$ cat src/rtl/alu_pkg.sv
`default_nettype none
// ============================================================================
// Module      : alu_pkg
// Description : Shared definitions for the ALU sequencer: data and field
//               widths, the packed instruction layout, opcode encodings,
//               the controller state type and small opcode classifiers.
// Revision    : 1.0 - initial release
// ============================================================================
package alu_pkg;

  localparam int DATA_W  = 9;
  localparam int OPC_W   = 4;
  localparam int REG_AW  = 3;
  localparam int INSTR_W = OPC_W + 2 * REG_AW + DATA_W;  // 19

  // Instruction word: [18:15] opcode, [14:12] rd, [11:9] rs, [8:0] imm9
  typedef struct packed {
    logic [OPC_W-1:0]  opcode;
    logic [REG_AW-1:0] rd;
    logic [REG_AW-1:0] rs;
    logic [DATA_W-1:0] imm;
  } instr_t;

  localparam logic [OPC_W-1:0] OP_AND  = 4'b0000;
  localparam logic [OPC_W-1:0] OP_OR   = 4'b0001;
  localparam logic [OPC_W-1:0] OP_ADD  = 4'b0010;
  localparam logic [OPC_W-1:0] OP_SUB  = 4'b0011;
  localparam logic [OPC_W-1:0] OP_NOT  = 4'b0100;
  localparam logic [OPC_W-1:0] OP_MOV  = 4'b0101;
  localparam logic [OPC_W-1:0] OP_SLL  = 4'b0110;
  localparam logic [OPC_W-1:0] OP_SRL  = 4'b0111;
  localparam logic [OPC_W-1:0] OP_ADDI = 4'b1000;
  localparam logic [OPC_W-1:0] OP_SUBI = 4'b1001;
  localparam logic [OPC_W-1:0] OP_MOVI = 4'b1010;
  localparam logic [OPC_W-1:0] OP_NOP  = 4'b1011;
  localparam logic [OPC_W-1:0] OP_HALT = 4'b1111;

  typedef enum logic [2:0] {
    S_IDLE   = 3'd0,
    S_FETCH  = 3'd1,
    S_DECODE = 3'd2,
    S_EXEC   = 3'd3,
    S_WB     = 3'd4,
    S_HALTED = 3'd5
  } state_t;

  // 1100..1110 are unassigned encodings.
  function automatic logic op_is_illegal(input logic [OPC_W-1:0] op);
    return (op == 4'b1100) || (op == 4'b1101) || (op == 4'b1110);
  endfunction

  // Every real ALU operation (AND..MOVI) is encoded below NOP and writes rd.
  function automatic logic op_writes_reg(input logic [OPC_W-1:0] op);
    return (op <= OP_MOVI);
  endfunction

endpackage
`default_nettype wire

$ cat src/rtl/alu_regfile.sv
`default_nettype none
// ============================================================================
// Module      : alu_regfile
// Description : NREGS x DATA_W register file. Two combinational read ports
//               for operand fetch, one combinational debug read port and one
//               synchronous write port. Synchronous active-low reset to 0.
// Ports       : clk, rst_n           - clock, sync active-low reset
//               rd_addr_a/rd_data_a  - operand read port A
//               rd_addr_b/rd_data_b  - operand read port B
//               dbg_raddr/dbg_rdata  - debug read port
//               wr_en/wr_addr/wr_data- write port
// Revision    : 1.0 - initial release
// ============================================================================
module alu_regfile
  import alu_pkg::*;
#(
  parameter int NREGS = 8
) (
  input  logic              clk,
  input  logic              rst_n,
  input  logic [REG_AW-1:0] rd_addr_a,
  output logic [DATA_W-1:0] rd_data_a,
  input  logic [REG_AW-1:0] rd_addr_b,
  output logic [DATA_W-1:0] rd_data_b,
  input  logic [REG_AW-1:0] dbg_raddr,
  output logic [DATA_W-1:0] dbg_rdata,
  input  logic              wr_en,
  input  logic [REG_AW-1:0] wr_addr,
  input  logic [DATA_W-1:0] wr_data
);

  logic [DATA_W-1:0] regs_q [NREGS];
  logic [DATA_W-1:0] regs_d [NREGS];

  always_comb begin
    for (int i = 0; i < NREGS; i++) begin
      regs_d[i] = regs_q[i];
    end
    if (wr_en) begin
      regs_d[wr_addr] = wr_data;
    end
  end

  always_ff @(posedge clk) begin
    for (int i = 0; i < NREGS; i++) begin
      if (!rst_n) begin
        regs_q[i] <= '0;
      end else begin
        regs_q[i] <= regs_d[i];
      end
    end
  end

  assign rd_data_a = regs_q[rd_addr_a];
  assign rd_data_b = regs_q[rd_addr_b];
  assign dbg_rdata = regs_q[dbg_raddr];

endmodule
`default_nettype wire

$ cat src/rtl/alu_sequencer.sv
`default_nettype none
// ============================================================================
// Module      : alu_sequencer
// Description : Multi-cycle fetch/decode/execute/writeback controller that
//               drives an external combinational 9-bit ALU from an 8x9
//               register file. HALT is handled locally and never reaches
//               the ALU; unassigned opcodes run as NOP and set a sticky err.
// Ports       : clk, rst_n          - clock, sync active-low reset
//               start               - begin at PC=0 (IDLE/HALTED only)
//               imem_req/imem_addr  - instruction fetch request / address
//               imem_valid/imem_data- fetch response
//               alu_a/alu_b/alu_op  - registered ALU operands and opcode
//               alu_out             - ALU combinational result
//               busy/halted/err     - status
//               retire              - pulse per completed instruction
//               dbg_raddr/dbg_rdata - debug register read
// Revision    : 1.0 - initial release
// ============================================================================
module alu_sequencer
  import alu_pkg::*;
#(
  parameter int PC_W  = 8,
  parameter int NREGS = 8
) (
  input  logic               clk,
  input  logic               rst_n,
  input  logic               start,
  output logic               imem_req,
  output logic [PC_W-1:0]    imem_addr,
  input  logic               imem_valid,
  input  logic [INSTR_W-1:0] imem_data,
  output logic [DATA_W-1:0]  alu_a,
  output logic [DATA_W-1:0]  alu_b,
  output logic [OPC_W-1:0]   alu_op,
  input  logic [DATA_W-1:0]  alu_out,
  output logic               busy,
  output logic               halted,
  output logic               err,
  output logic               retire,
  input  logic [REG_AW-1:0]  dbg_raddr,
  output logic [DATA_W-1:0]  dbg_rdata
);

  state_t            state_q,  state_d;
  logic [PC_W-1:0]   pc_q,     pc_d;
  instr_t            ir_q,     ir_d;
  logic [DATA_W-1:0] alu_a_q,  alu_a_d;
  logic [DATA_W-1:0] alu_b_q,  alu_b_d;
  logic [OPC_W-1:0]  alu_op_q, alu_op_d;
  logic [DATA_W-1:0] result_q, result_d;
  logic              err_q,    err_d;

  logic              rf_we;
  logic [DATA_W-1:0] rd_val;
  logic [DATA_W-1:0] rs_val;
  logic [DATA_W-1:0] dec_a;
  logic [DATA_W-1:0] dec_b;
  logic [OPC_W-1:0]  dec_op;

  // Port A always reads R[rd], port B R[rs]; both are sampled in DECODE,
  // so rd==rs sees the old value long before WB writes the new one.
  alu_regfile #(
    .NREGS (NREGS)
  ) u_regfile (
    .clk       (clk),
    .rst_n     (rst_n),
    .rd_addr_a (ir_q.rd),
    .rd_data_a (rd_val),
    .rd_addr_b (ir_q.rs),
    .rd_data_b (rs_val),
    .dbg_raddr (dbg_raddr),
    .dbg_rdata (dbg_rdata),
    .wr_en     (rf_we),
    .wr_addr   (ir_q.rd),
    .wr_data   (result_q)
  );

  // Operand selection. NOP, HALT and unassigned opcodes fall to the
  // default: zero operands with NOP presented to the ALU.
  always_comb begin
    dec_a  = '0;
    dec_b  = '0;
    dec_op = OP_NOP;
    case (ir_q.opcode)
      OP_AND, OP_OR, OP_ADD, OP_SUB: begin
        dec_a  = rd_val;
        dec_b  = rs_val;
        dec_op = ir_q.opcode;
      end
      OP_NOT, OP_MOV, OP_SLL, OP_SRL: begin
        dec_a  = rs_val;
        dec_op = ir_q.opcode;
      end
      OP_ADDI, OP_SUBI: begin
        dec_a  = rd_val;
        dec_b  = ir_q.imm;
        dec_op = ir_q.opcode;
      end
      OP_MOVI: begin
        dec_b  = ir_q.imm;
        dec_op = ir_q.opcode;
      end
      default: begin
        dec_op = OP_NOP;
      end
    endcase
  end

  // alu_op_d defaults to NOP so the registered opcode is only non-NOP for
  // the single EXEC cycle that follows DECODE.
  always_comb begin
    state_d  = state_q;
    pc_d     = pc_q;
    ir_d     = ir_q;
    alu_a_d  = alu_a_q;
    alu_b_d  = alu_b_q;
    alu_op_d = OP_NOP;
    result_d = result_q;
    err_d    = err_q;
    rf_we    = 1'b0;
    case (state_q)
      S_IDLE, S_HALTED: begin
        if (start) begin
          pc_d    = '0;
          err_d   = 1'b0;
          state_d = S_FETCH;
        end
      end
      S_FETCH: begin
        if (imem_valid) begin
          ir_d    = imem_data;
          state_d = S_DECODE;
        end
      end
      S_DECODE: begin
        if (ir_q.opcode == OP_HALT) begin
          // PC left pointing at the HALT instruction.
          state_d = S_HALTED;
        end else begin
          alu_a_d  = dec_a;
          alu_b_d  = dec_b;
          alu_op_d = dec_op;
          if (op_is_illegal(ir_q.opcode)) begin
            err_d = 1'b1;
          end
          state_d = S_EXEC;
        end
      end
      S_EXEC: begin
        result_d = alu_out;
        state_d  = S_WB;
      end
      S_WB: begin
        rf_we   = op_writes_reg(ir_q.opcode);
        pc_d    = pc_q + PC_W'(1);
        state_d = S_FETCH;
      end
      default: begin
        state_d = S_IDLE;
      end
    endcase
  end

  always_ff @(posedge clk) begin
    if (!rst_n) begin
      state_q  <= S_IDLE;
      pc_q     <= '0;
      ir_q     <= '0;
      alu_a_q  <= '0;
      alu_b_q  <= '0;
      alu_op_q <= OP_NOP;
      result_q <= '0;
      err_q    <= 1'b0;
    end else begin
      state_q  <= state_d;
      pc_q     <= pc_d;
      ir_q     <= ir_d;
      alu_a_q  <= alu_a_d;
      alu_b_q  <= alu_b_d;
      alu_op_q <= alu_op_d;
      result_q <= result_d;
      err_q    <= err_d;
    end
  end

  assign imem_req  = (state_q == S_FETCH);
  assign imem_addr = pc_q;
  assign alu_a     = alu_a_q;
  assign alu_b     = alu_b_q;
  assign alu_op    = alu_op_q;
  assign busy      = (state_q != S_IDLE) && (state_q != S_HALTED);
  assign halted    = (state_q == S_HALTED);
  assign err       = err_q;
  assign retire    = (state_q == S_WB);

endmodule
`default_nettype wire
$ cat config.mk
export PLATFORM = asap7
export DESIGN_NAME = alu_sequencer
export DESIGN_NICKNAME = d
export VERILOG_FILES = /design/src/rtl/alu_pkg.sv /design/src/rtl/alu_regfile.sv /design/src/rtl/alu_sequencer.sv
export SDC_FILE = /design/constraint.sdc
export NUM_CORES = 1
export LEC_CHECK = 0
export BUFFER_PORTS_ARGS = -buffer_cell BUFx2_ASAP7_75t_R
export CELL_PAD_IN_SITES_DETAIL_PLACEMENT = 1
export CELL_PAD_IN_SITES_GLOBAL_PLACEMENT = 2
export CORE_MARGIN = 1
export CORE_UTILIZATION = 42
export CORNER = BC
export DETAILED_ROUTE_END_ITERATION = 8
export HOLD_SLACK_MARGIN = 12.0
export PLACE_DENSITY_LB_ADDON = 0.1
export SYNTH_ARGS = -nofsm -noshare
export SYNTH_HDL_FRONTEND = slang
export SYNTH_SLANG_ARGS = --single-unit
export TNS_END_PERCENT = 100
$ cat constraint.sdc
# times in ps, capacitances in fF
create_clock -name clk -period 370 [get_ports clk]
set_input_delay 55.5 -clock clk [delete_from_list [all_inputs] [get_ports clk]]
set_output_delay 55.5 -clock clk [all_outputs]
set_load 5 [all_outputs]
-- Yosys cells after proc, flatten, opt, wreduce, memory -nomap -nowiden
Memory sizes are Yosys's and may differ from the RTL's. A register that Yosys moved wholly into a read port is not among the register bits.
Cells that the tools add are included.
- bits in registers: 62
- latch bits: 0
- memory bits (writable): 72
- memory bits (read-only): 0
- input bits: 35
- output and inout port bits: 44
- logic and storage cells: 105
- memories: 1
- $add $sub $neg: 1
- multiply operators: 0
- divide/modulo/power cells: 0
- magnitude comparators: 3
- eq/ne operators: 24
- shifts and indexed selects: 0
- muxes and demuxes: 31
- bitwise operators: 13
- reductions and logical operators: 21
- memories (name ; depth ; bits a word ; read ports ; clocked after Yosys merged registers in ; wr ports ; line ; RTL):
    u_regfile.regs_q ; 8 ; 9 ; 11 ; 2 ; 8 ; alu_regfile.sv:32 ; logic [DATA_W-1:0] regs_q [NREGS];
- operator list (kind ; count):
    9-bit 2-to-1 mux ; 9
    72-bit bitwise mux ; 1
    72-bit 2-to-1 mux ; 1
    9-bit case mux with 2 select lines ; 2
    4-bit equality test, second input constant ; 7
    9-bit demux with 3-bit select ; 1
    3-bit 2-to-1 mux ; 7
    4-bit by 3-bit equality test with 1-bit output, second input constant ; 4
    8-bit case mux with 2 select lines ; 1
    3-bit case mux with 5 select lines ; 1
    4-bit OR reduction ; 3
    11-bit OR reduction ; 1
    8-bit by 1-bit adder with 8-bit output, second input constant ; 1
    4-bit by 2-bit equality test with 1-bit output, second input constant ; 2
    8-bit 2-to-1 mux ; 1
    1-bit bitwise OR ; 8
    2-bit AND reduction ; 4
    3-bit by 2-bit equality test with 1-bit output, second input constant ; 2
    3-bit equality test, second input constant ; 2
    1-bit 2-to-1 mux ; 6
    2-bit != test, second input constant ; 3
    6-bit OR reduction ; 1
    4-bit by 1-bit equality test with 1-bit output, second input constant ; 1
    4-bit >= comparator, second input constant ; 1
    17 further kinds ; 23

-- Depth between registers and ports, before layout
Gate-level depths: netlist of the first run.
- word-level depth: 8
- gate-level depth with buffers: 8
- gate-level depth less buffers: 6

-- Cells and area by module
Synthesis of the first run repeated with hierarchy kept, for this count alone.
- cells, all modules: 919
- area, all modules: 113.680 um^2
- modules (own cells, without submodules) (module ; instances ; cells each ; area an instance (um^2) ; sequential area each (um^2)):
    alu_regfile ; 1 ; 588 ; 71.019 ; 20.995
    alu_sequencer ; 1 ; 331 ; 42.661 ; 18.079

-- Worst setup path before layout of the first run
OpenSTA, ideal clock, no wires.
- kind: input -> output
- start: in dbg_raddr[0]
- end: out dbg_rdata[0]
- arrival: 191.3 ps
- required time: 314.5 ps
- slack: 123.2 ps
- stages: 7
- buffers on the path: 2
- cell sequence: BUFx2 -> INVx1 -> BUFx2 -> NAND2x1 -> OA211x2 -> AO21x1 -> OA21x2
- word-level cells in the longest chain between the ends: 1
- RTL lines (element ; line ; RTL):
    from (decl) ; alu_sequencer.sv:40 ; input logic [REG_AW-1:0] dbg_raddr,
    memory 8 x 9 bit ; - ;
    to (decl) ; alu_sequencer.sv:41 ; output logic [DATA_W-1:0] dbg_rdata
Every way passes these cells.

-- Worst setup path in the final report of the first run
- start: reg state_q[0]
- end: out retire
- word-level cells in the longest chain between the ends: 1
- RTL lines (element ; line ; RTL):
    from (decl) ; alu_sequencer.sv:44 ; state_t state_q, state_d;
    from (signal assigned) ; alu_sequencer.sv:175 ; state_q <= state_d;
    3-bit equality test ; alu_sequencer.sv:194 ; assign retire = (state_q == S_WB);
    to (decl) ; alu_sequencer.sv:39 ; output logic retire,
Every way passes these cells.

==> summary.txt, run 1 <==
Final layout
  – Final net count: between 1000 and 1500
  – Non-filler instance count after layout: between 1000 and 1500
  – Most frequent cells in the layout: 193 x NAND2x1, 192 x OA211x2, 139 x DFFHQNx1, 124 x INVx1, 106 x BUFx2
  – Most common cell after layout, fill and taps aside: NAND2x1
  – Diode count: 0
  – Core Util, Final: 0.4681
  – Area grow syn2layout: 10.35%
  – Share of cells above drive strength 1: 0.4157

Power
  – P_int: between 0.001 and 0.0015 W
  – Comb pwr share: 0.152
  – Switch share: 0.3018
  – Flop pwr share: 0.417
  – Power density over the cells: about 11000 mW/mm^2
  – Clk pwr share: 0.431
  – Lkg Pwr: about 88 nW
  – Psw: approximately 0.00044 W
  – Maximum vdd drop: 4.691 mV

Route
  – Via count: about 9000
  – Vias per Instance: just under 8
  – Initial DRC count: ~320
  – Antenna Nets Post-Route: 0
  – WL M4: about 190 um
  – Remaining DRCs: 0
  – WL M2: about 1300 um
  – Wire length on M3: 1518 um
  – Wire per inst: 2.693 um
  – Wirelength, routed: between 3000 and 4000 um
  – Pre-antenna DRT Iters: 4

Job
  – Max Cap Viol: 0

Clocking
  – CTS Sinks: 140
  – Quantity of gates resized following cts: 0
  – Reg clk slew, reported paths: 17 ps
  – Longest Clk Path Bufs: 2
  – CTS root buf: BUFx4
  – TritonCTS Buffers: 17
  – CTS tree: built
  – Clock Latency Late Sink: slightly below 70 ps
  – Max H-tree Level: 4

STA
  – Final hold slack: roughly 19 ps
  – Endpoints failing hold: 0
  – Final min period: about 310 ps
  – Final Setup Violations: 0
  – FMAX: between 3000 and 4000 MHz
  – Worst-margin pin slew: 159.0 ps
  – Clk_skew: 9.888 ps
  – Max-slew headroom: 0.5031
  – Final period utilization: 0.8488
  – Final Max Tran Viols: 0
  – Setup TNS Final: 0 ps
  – RSZ-0062 raised after global routing: false

Logic synthesis
  – Post-synthesis average cell area: 0.1209 um^2
  – Synth Flop Type: DFFHQNx1
  – Netlist cell types: 29
  – Ys async rst share: 0
  – Cells after Synth: roughly 960
  – Post-synth top area share: 0.3525
  – Synthesized cell area: approximately 120 um^2
  – Post-Syn Nets: approximately 990
  – Flops & latches, synth: 140
  – Synth area leader: DFFHQNx1
  – Register area share after synthesis: 0.3525
  – Synth area leaders: DFFHQNx1 35%, OA211x2 19%, NAND2x1 15%
  – Synth warn: 1

Worst setup path
  – Crit path DAT: between 200 and 300 ps
  – CP endpoint kind: output port
  – Worst endpoint required time: between 300 and 400 ps
  – CP Class: reg2out
  – Crit-path cells: INVx1, OR3x1, INVx1, BUFx2
  – FF-to-FF path depth: 5
  – Cell mode on critical path: INVx1
  – Slowest stage delay, CP: a little under 70 ps
  – FF-to-FF setup slack: slightly above 80 ps
  – Startpoint Class: flip-flop
  – Critical path's slowest cell: DFFHQNx1
  – CP Max Fanout: 13

Min path
  – Hold Crit Depth: 3
  – Hold Crit Class: in2reg

GRT
  – GRT Total Usage: 0.1073
  – Largest net degree at the start of global routing: 53
  – Total gr overflow: 0
  – First-pass GRT wire length: approximately 4600 um
  – Vias in the first global route: 7973

Floorplan
  – Starting Density: 0.4242
  – IO Count: slightly below 80
  – Die footprint: ~350 um^2
  – Num rows: 61
  – Die Width: between 15 and 20 um
  – Core ar.: between 200 and 300 um^2
  – Die Span Y: 18.61 um

Outcome
  – Status: complete, no violations

Placed design
  – HPWL after DPL: approximately 2100 um
  – Gpl congestion: around 0.57
  – Port buffer count: 78
  – Cell count after placement: about 1100
[sequential cells by signal, summed over array words and instances, names as in the netlist, named ones only]
signal / cells
result_q: 9
alu_op: 4
err: 1
ir_q: 19
u_regfile.regs_q: 72
alu_a: 9
imem_addr: 8
alu_b: 9
state_q: 3
[critical path, delay by kind of cell (launching register included)]
| family | cells | cell delay (ps) |
|---|---|---|
| buf+inv | 3 | 76 |
| flops | 1 | 69 |
| simple gates | 1 | 42 |
[timing repair]
action | in CTS | in global routing
hold buffers | 22 | 6
endpoints found under the hold margin | 22 | 10
setup buffers | 0 | 0
[cells by family after synthesis]
logic type / Yosys count / synth area share
xor gates and xnor gates: 4 / 0.005539
adders and majority gates: 1 / 0.001133
AOI/OAI and AO/OA: 328 / 0.3109
buffers and inverters: 203 / 0.1129
DFF: 140 / 0.3525
and+or+nand+nor: 282 / 0.2170
[Yosys cell counts, types with 2 or more instances]
| cell type | count |
|---|---|
| INVx1 | 124 |
| NAND2x1 | 193 |
| OA211x2 | 192 |
| BUFx6f | 8 |
| DFFHQNx1 | 140 |
| AO33x2 | 8 |
| NOR2x1 | 13 |
| XNOR2x2 | 4 |
| AND2x2 | 10 |
| OAI21x1 | 2 |
| AND4x1 | 7 |
| OR4x1 | 4 |
| OR3x1 | 34 |
| BUFx3 | 7 |
| OR5x1 | 7 |
| AND3x1 | 11 |
| BUFx12f | 6 |
| AO21x1 | 56 |
| BUFx4f | 2 |
| AO32x1 | 9 |
| OA21x2 | 59 |
| BUFx2 | 55 |
[per-stage QoR]
stage	area, um^2	setup WS (ps)	power, W
final	127.8	55.95	0.001467
after global routing	127.8	45.61	0.001498
after CTS	127.4	58.93	0.001468
after detailed placement	118.8	88.82	0.0008460
after global placement	118.8	90.16	0.0008456
after floorplan	115.8	123.2	0.0008046
[power groups by stage]
stage               clock (W)  combinational (W)  sequential [W]
finish               0.000633           0.000223        0.000611
global route         0.000653           0.000233        0.000612
CTS                  0.000635           0.000221        0.000611
detailed placement          0           0.000216        0.000630
global placement            0           0.000215        0.000630
floorplan                   0           0.000184        0.000621
[metal layers]
metal | vias to the layer above | track usage | part of all wire
M1 | 3460 | - | -
M2 | 5129 | 0.2610 | 0.43
M3 | 402 | 0.2203 | 0.49
M4 | 51 | 0.01982 | 0.061
M5 | 0 | 0.02003 | 0.018
M6 | 0 | 0 | 0
M7 | - | 0 | 0
[worst paths after layout]
check / from / endpoint
hold / removal: alu_out[0] / result_q[0]
hold reg to reg: ir_q[15] / alu_op[0]
setup / recovery: state_q[0] / retire
setup reg to reg: state_q[0] / u_regfile.regs_q[3][4]
[layout make-up]
class                      instances  area [um^2]
clock buffer                      18        3.805
clock inverter                    14        3.135
fill                            1841        145.2
inverter                         125        5.482
multi-input combinational        615        61.92
sequential                       140        40.84
tap                              122        3.558
timing repair buffer             120        9.069
Note: power is estimated with default switching activity, not from simulation.
==> run 2, diff against run 1 <==
Settings changed: CORE_UTILIZATION 42 to 35.
Clock period 370 ps to 270 ps, I/O delays scaled along.
==> run 2 against run 1 <==
Critical path depth did not move; clock-buffer cell count increased by 6; total power rose by 46%; largest power group unchanged.
==> summary.txt, run 2 (synthesized netlist as in run 1, its figures left out) <==
Floorplan
  – Starting Density: 0.3529 (was 0.4242)
  – Num rows: 67 (was 61)
  – Die Width: 20.19 um (was 18.61 um)
  – Core ar.: 328.2 um^2 (was 273.0 um^2)
  – IO Count: 79 (unchanged)
  – Die footprint: 407.7 um^2 (was 346.2 um^2)
  – Die Span Y: 20.19 um (was 18.61 um)

Power
  – Total Power: 0.002137 W (was 0.001467 W)
  – Flop pwr share: 0.387 (was 0.417)
  – Psw: 0.0005524 W (was 0.0004427 W)
  – Maximum vdd drop: 4.630 mV (was 4.691 mV)
  – Clk pwr share: 0.457 (was 0.431)
  – Lkg Pwr: 92.70 nW (was 88.06 nW)
  – P_int: 0.001584 W (was 0.001024 W)
  – Switch share: 0.2586 (was 0.3018)
  – Comb pwr share: 0.155 (was 0.152)
  – Power density over the cells: 16280 mW/mm^2 (was 11480 mW/mm^2)

Route
  – Antenna Nets Post-Route: 0 (unchanged)
  – Top Layer Used: M5 (unchanged)
  – Remaining DRCs: 0 (unchanged)
  – Wirelength, routed: 3320 um (was 3108 um)
  – Pre-antenna DRT Iters: 4 (unchanged)
  – WL M2: 1396 um (was 1341 um)
  – Wire length on M3: 1670 um (was 1518 um)
  – Wire per inst: 2.742 um (was 2.693 um)
  – WL M4: 193 um (was 190 um)
  – Via count: 9166 (was 9042)
  – Vias per Instance: 7.569 (was 7.835)
  – Initial DRC count: 261 (was 323)

STA
  – RSZ-0062 raised after global routing: false (unchanged)
  – Final period utilization: 0.9336
  – Final min period: 252.1 ps
  – FMAX: approximately 4000 MHz
  – Worst-margin pin slew: 146.5 ps (was 159.0 ps)
  – Endpoints failing hold: 0 (unchanged)
  – Final Max Tran Viols: 0 (unchanged)
  – Final Setup Violations: 0 (unchanged)
  – Clk_skew: 4.248 ps (was 9.888 ps)
  – Max-slew headroom: 0.5422 (was 0.5031)
  – Setup TNS Final: 0 ps (unchanged)

Clocking
  – Longest Clk Path Bufs: 2 (unchanged)
  – CTS tree: built (unchanged)
  – Clock Latency Late Sink: 64 ps (was 68 ps)
  – Reg clk slew, reported paths: 13 ps (was 17 ps)
  – Max H-tree Level: 4 (unchanged)
  – CTS Sinks: 140 (unchanged)
  – TritonCTS Buffers: 17 (unchanged)
  – CTS root buf: BUFx4 (unchanged)
  – Post-CTS setup buffer count: 0 (unchanged)
  – Hold buffer count at cts: 58 (was 22)
  – Quantity of gates resized following cts: 0 (unchanged)

Final layout
  – Most frequent cells in the layout: 193 x NAND2x1, 192 x OA211x2, 139 x DFFHQNx1, 137 x BUFx2, 124 x INVx1 (was 193 x NAND2x1, 192 x OA211x2, 139 x DFFHQNx1, 124 x INVx1, 106 x BUFx2)
  – Area grow syn2layout: 13.33% (was 10.35%)
  – Final net count: 1099 (was 1054)
  – Max reg flops: 72 (unchanged)
  – Largest registers: u_regfile.regs_q (72), ir_q (19) (unchanged)
  – Diode count: 0 (unchanged)
  – Fillers: 2100 (was 1841)
  – Most flops, register: u_regfile.regs_q (unchanged)
  – Share of cells above drive strength 1: 0.4401 (was 0.4157)
  – Most common cell after layout, fill and taps aside: NAND2x1 (unchanged)

Placed design
  – HPWL after DPL: 2295 um (was 2150 um)
  – Port buffer count: 78 (unchanged)
  – Gpl congestion: 0.5605 (was 0.5653)

Worst setup path
  – Crit-path cells: INVx2, OR3x1, INVx1, BUFx2 (was INVx1, OR3x1, INVx1, BUFx2)
  – CP top delay family: buffers and inverters (unchanged)
  – CP Max Fanout: 10 (was 13)
  – Worst Path Buf+Inv: 3 (unchanged)
  – Critical path's slowest cell: DFFHQNx1 (unchanged)
  – Crit path DAT: 212 ps (was 259 ps)
  – Worst endpoint required time: 230 ps (was 315 ps)
  – CP endpoint kind: output port (unchanged)
  – Slowest stage delay, CP: 42 ps (was 69 ps)
  – CP Class: reg2out (unchanged)
  – Startpoint Class: flip-flop (unchanged)

GRT
  – Largest net degree at the start of global routing: 55 (was 53)
  – Total gr overflow: 0 (unchanged)
  – Vias in the first global route: 8237 (was 7973)
  – GRT Total Usage: 0.09800 (was 0.1073)
  – First-pass GRT wire length: 4827 um (was 4580 um)

Min path
  – Hold Crit Class: in2reg (unchanged)

Outcome
  – Status: complete, no violations (unchanged)

Job
  – Max Cap Viol: 0 (unchanged)
-- run 2: per-stage QoR --
stage / util / std cells / hold WS, ps / instance area (um^2) / setup WS [ps]
detailed placement: 0.3676 / 1121 / 42.56 / 120.7 / 43.83
finish: 0.3999 / 1211 / 20.55 / 131.3 / 17.93
global route: 0.3999 / 1211 / 15.67 / 131.3 / 7.054
floorplan: - / 958 / 39.95 / 115.8 / 53.19
CTS: 0.3999 / 1211 / 16.50 / 131.3 / 13.43
global placement: 0.3676 / 1121 / 42.20 / 120.7 / 44.90
-- run 2: final cells by class --
cell class                      instances  area (um^2)  area share
Clock buffer                           24        5.657     0.04310
Tap cell                              134        3.907     0.02977
Multi-Input combinational cell        615        61.92      0.4717
Sequential cell                       140        40.84      0.3111
Inverter                              125        5.482     0.04176
Clock inverter                          8       0.7144    0.005443
Timing Repair Buffer                  165        12.74     0.09708
-- run 2: power groups by stage --
stage / Combinational [W] / Sequential [W] / Clock (W)
2_1_floorplan: 0.000252 / 0.000851 / 0
3_3_place_gp: 0.000314 / 0.000853 / 0
3_5_place_dp: 0.000314 / 0.000853 / 0
4_1_cts: 0.000332 / 0.000828 / 0.000986
5_1_grt: 0.000347 / 0.000828 / 0.00101
6_report: 0.000332 / 0.000828 / 0.000977
-- run 2: worst register-to-register path, stage delays in order (launching register included) --
cell	delay (ps)
DFFHQNx1	41
INVx1	42
OA211x2	55
OR3x1	29
AO33x2	36
AO21x1	16
-- run 2: worst paths after layout --
kind / slack [ps] / endpoint / depth (start not counted) / from
setup reg to reg: 47 / alu_a[2] / 5 / flip-flop
hold / removal: 21 / ir_q[16] / 4 / imem_data[16]
setup / recovery: 18 / retire / 4 / state_q[1]
hold reg to reg: 43 / alu_op[0] / 1 / ir_q[15]
-- run 2: metal layers --
metal  vias to the layer above  GRT usage
M1                        3550          -
M2                        5189     0.2246
M3                         364     0.2073
M4                          63    0.02036
M5                           0    0.02075
M6                           0          0
M7                           -          0
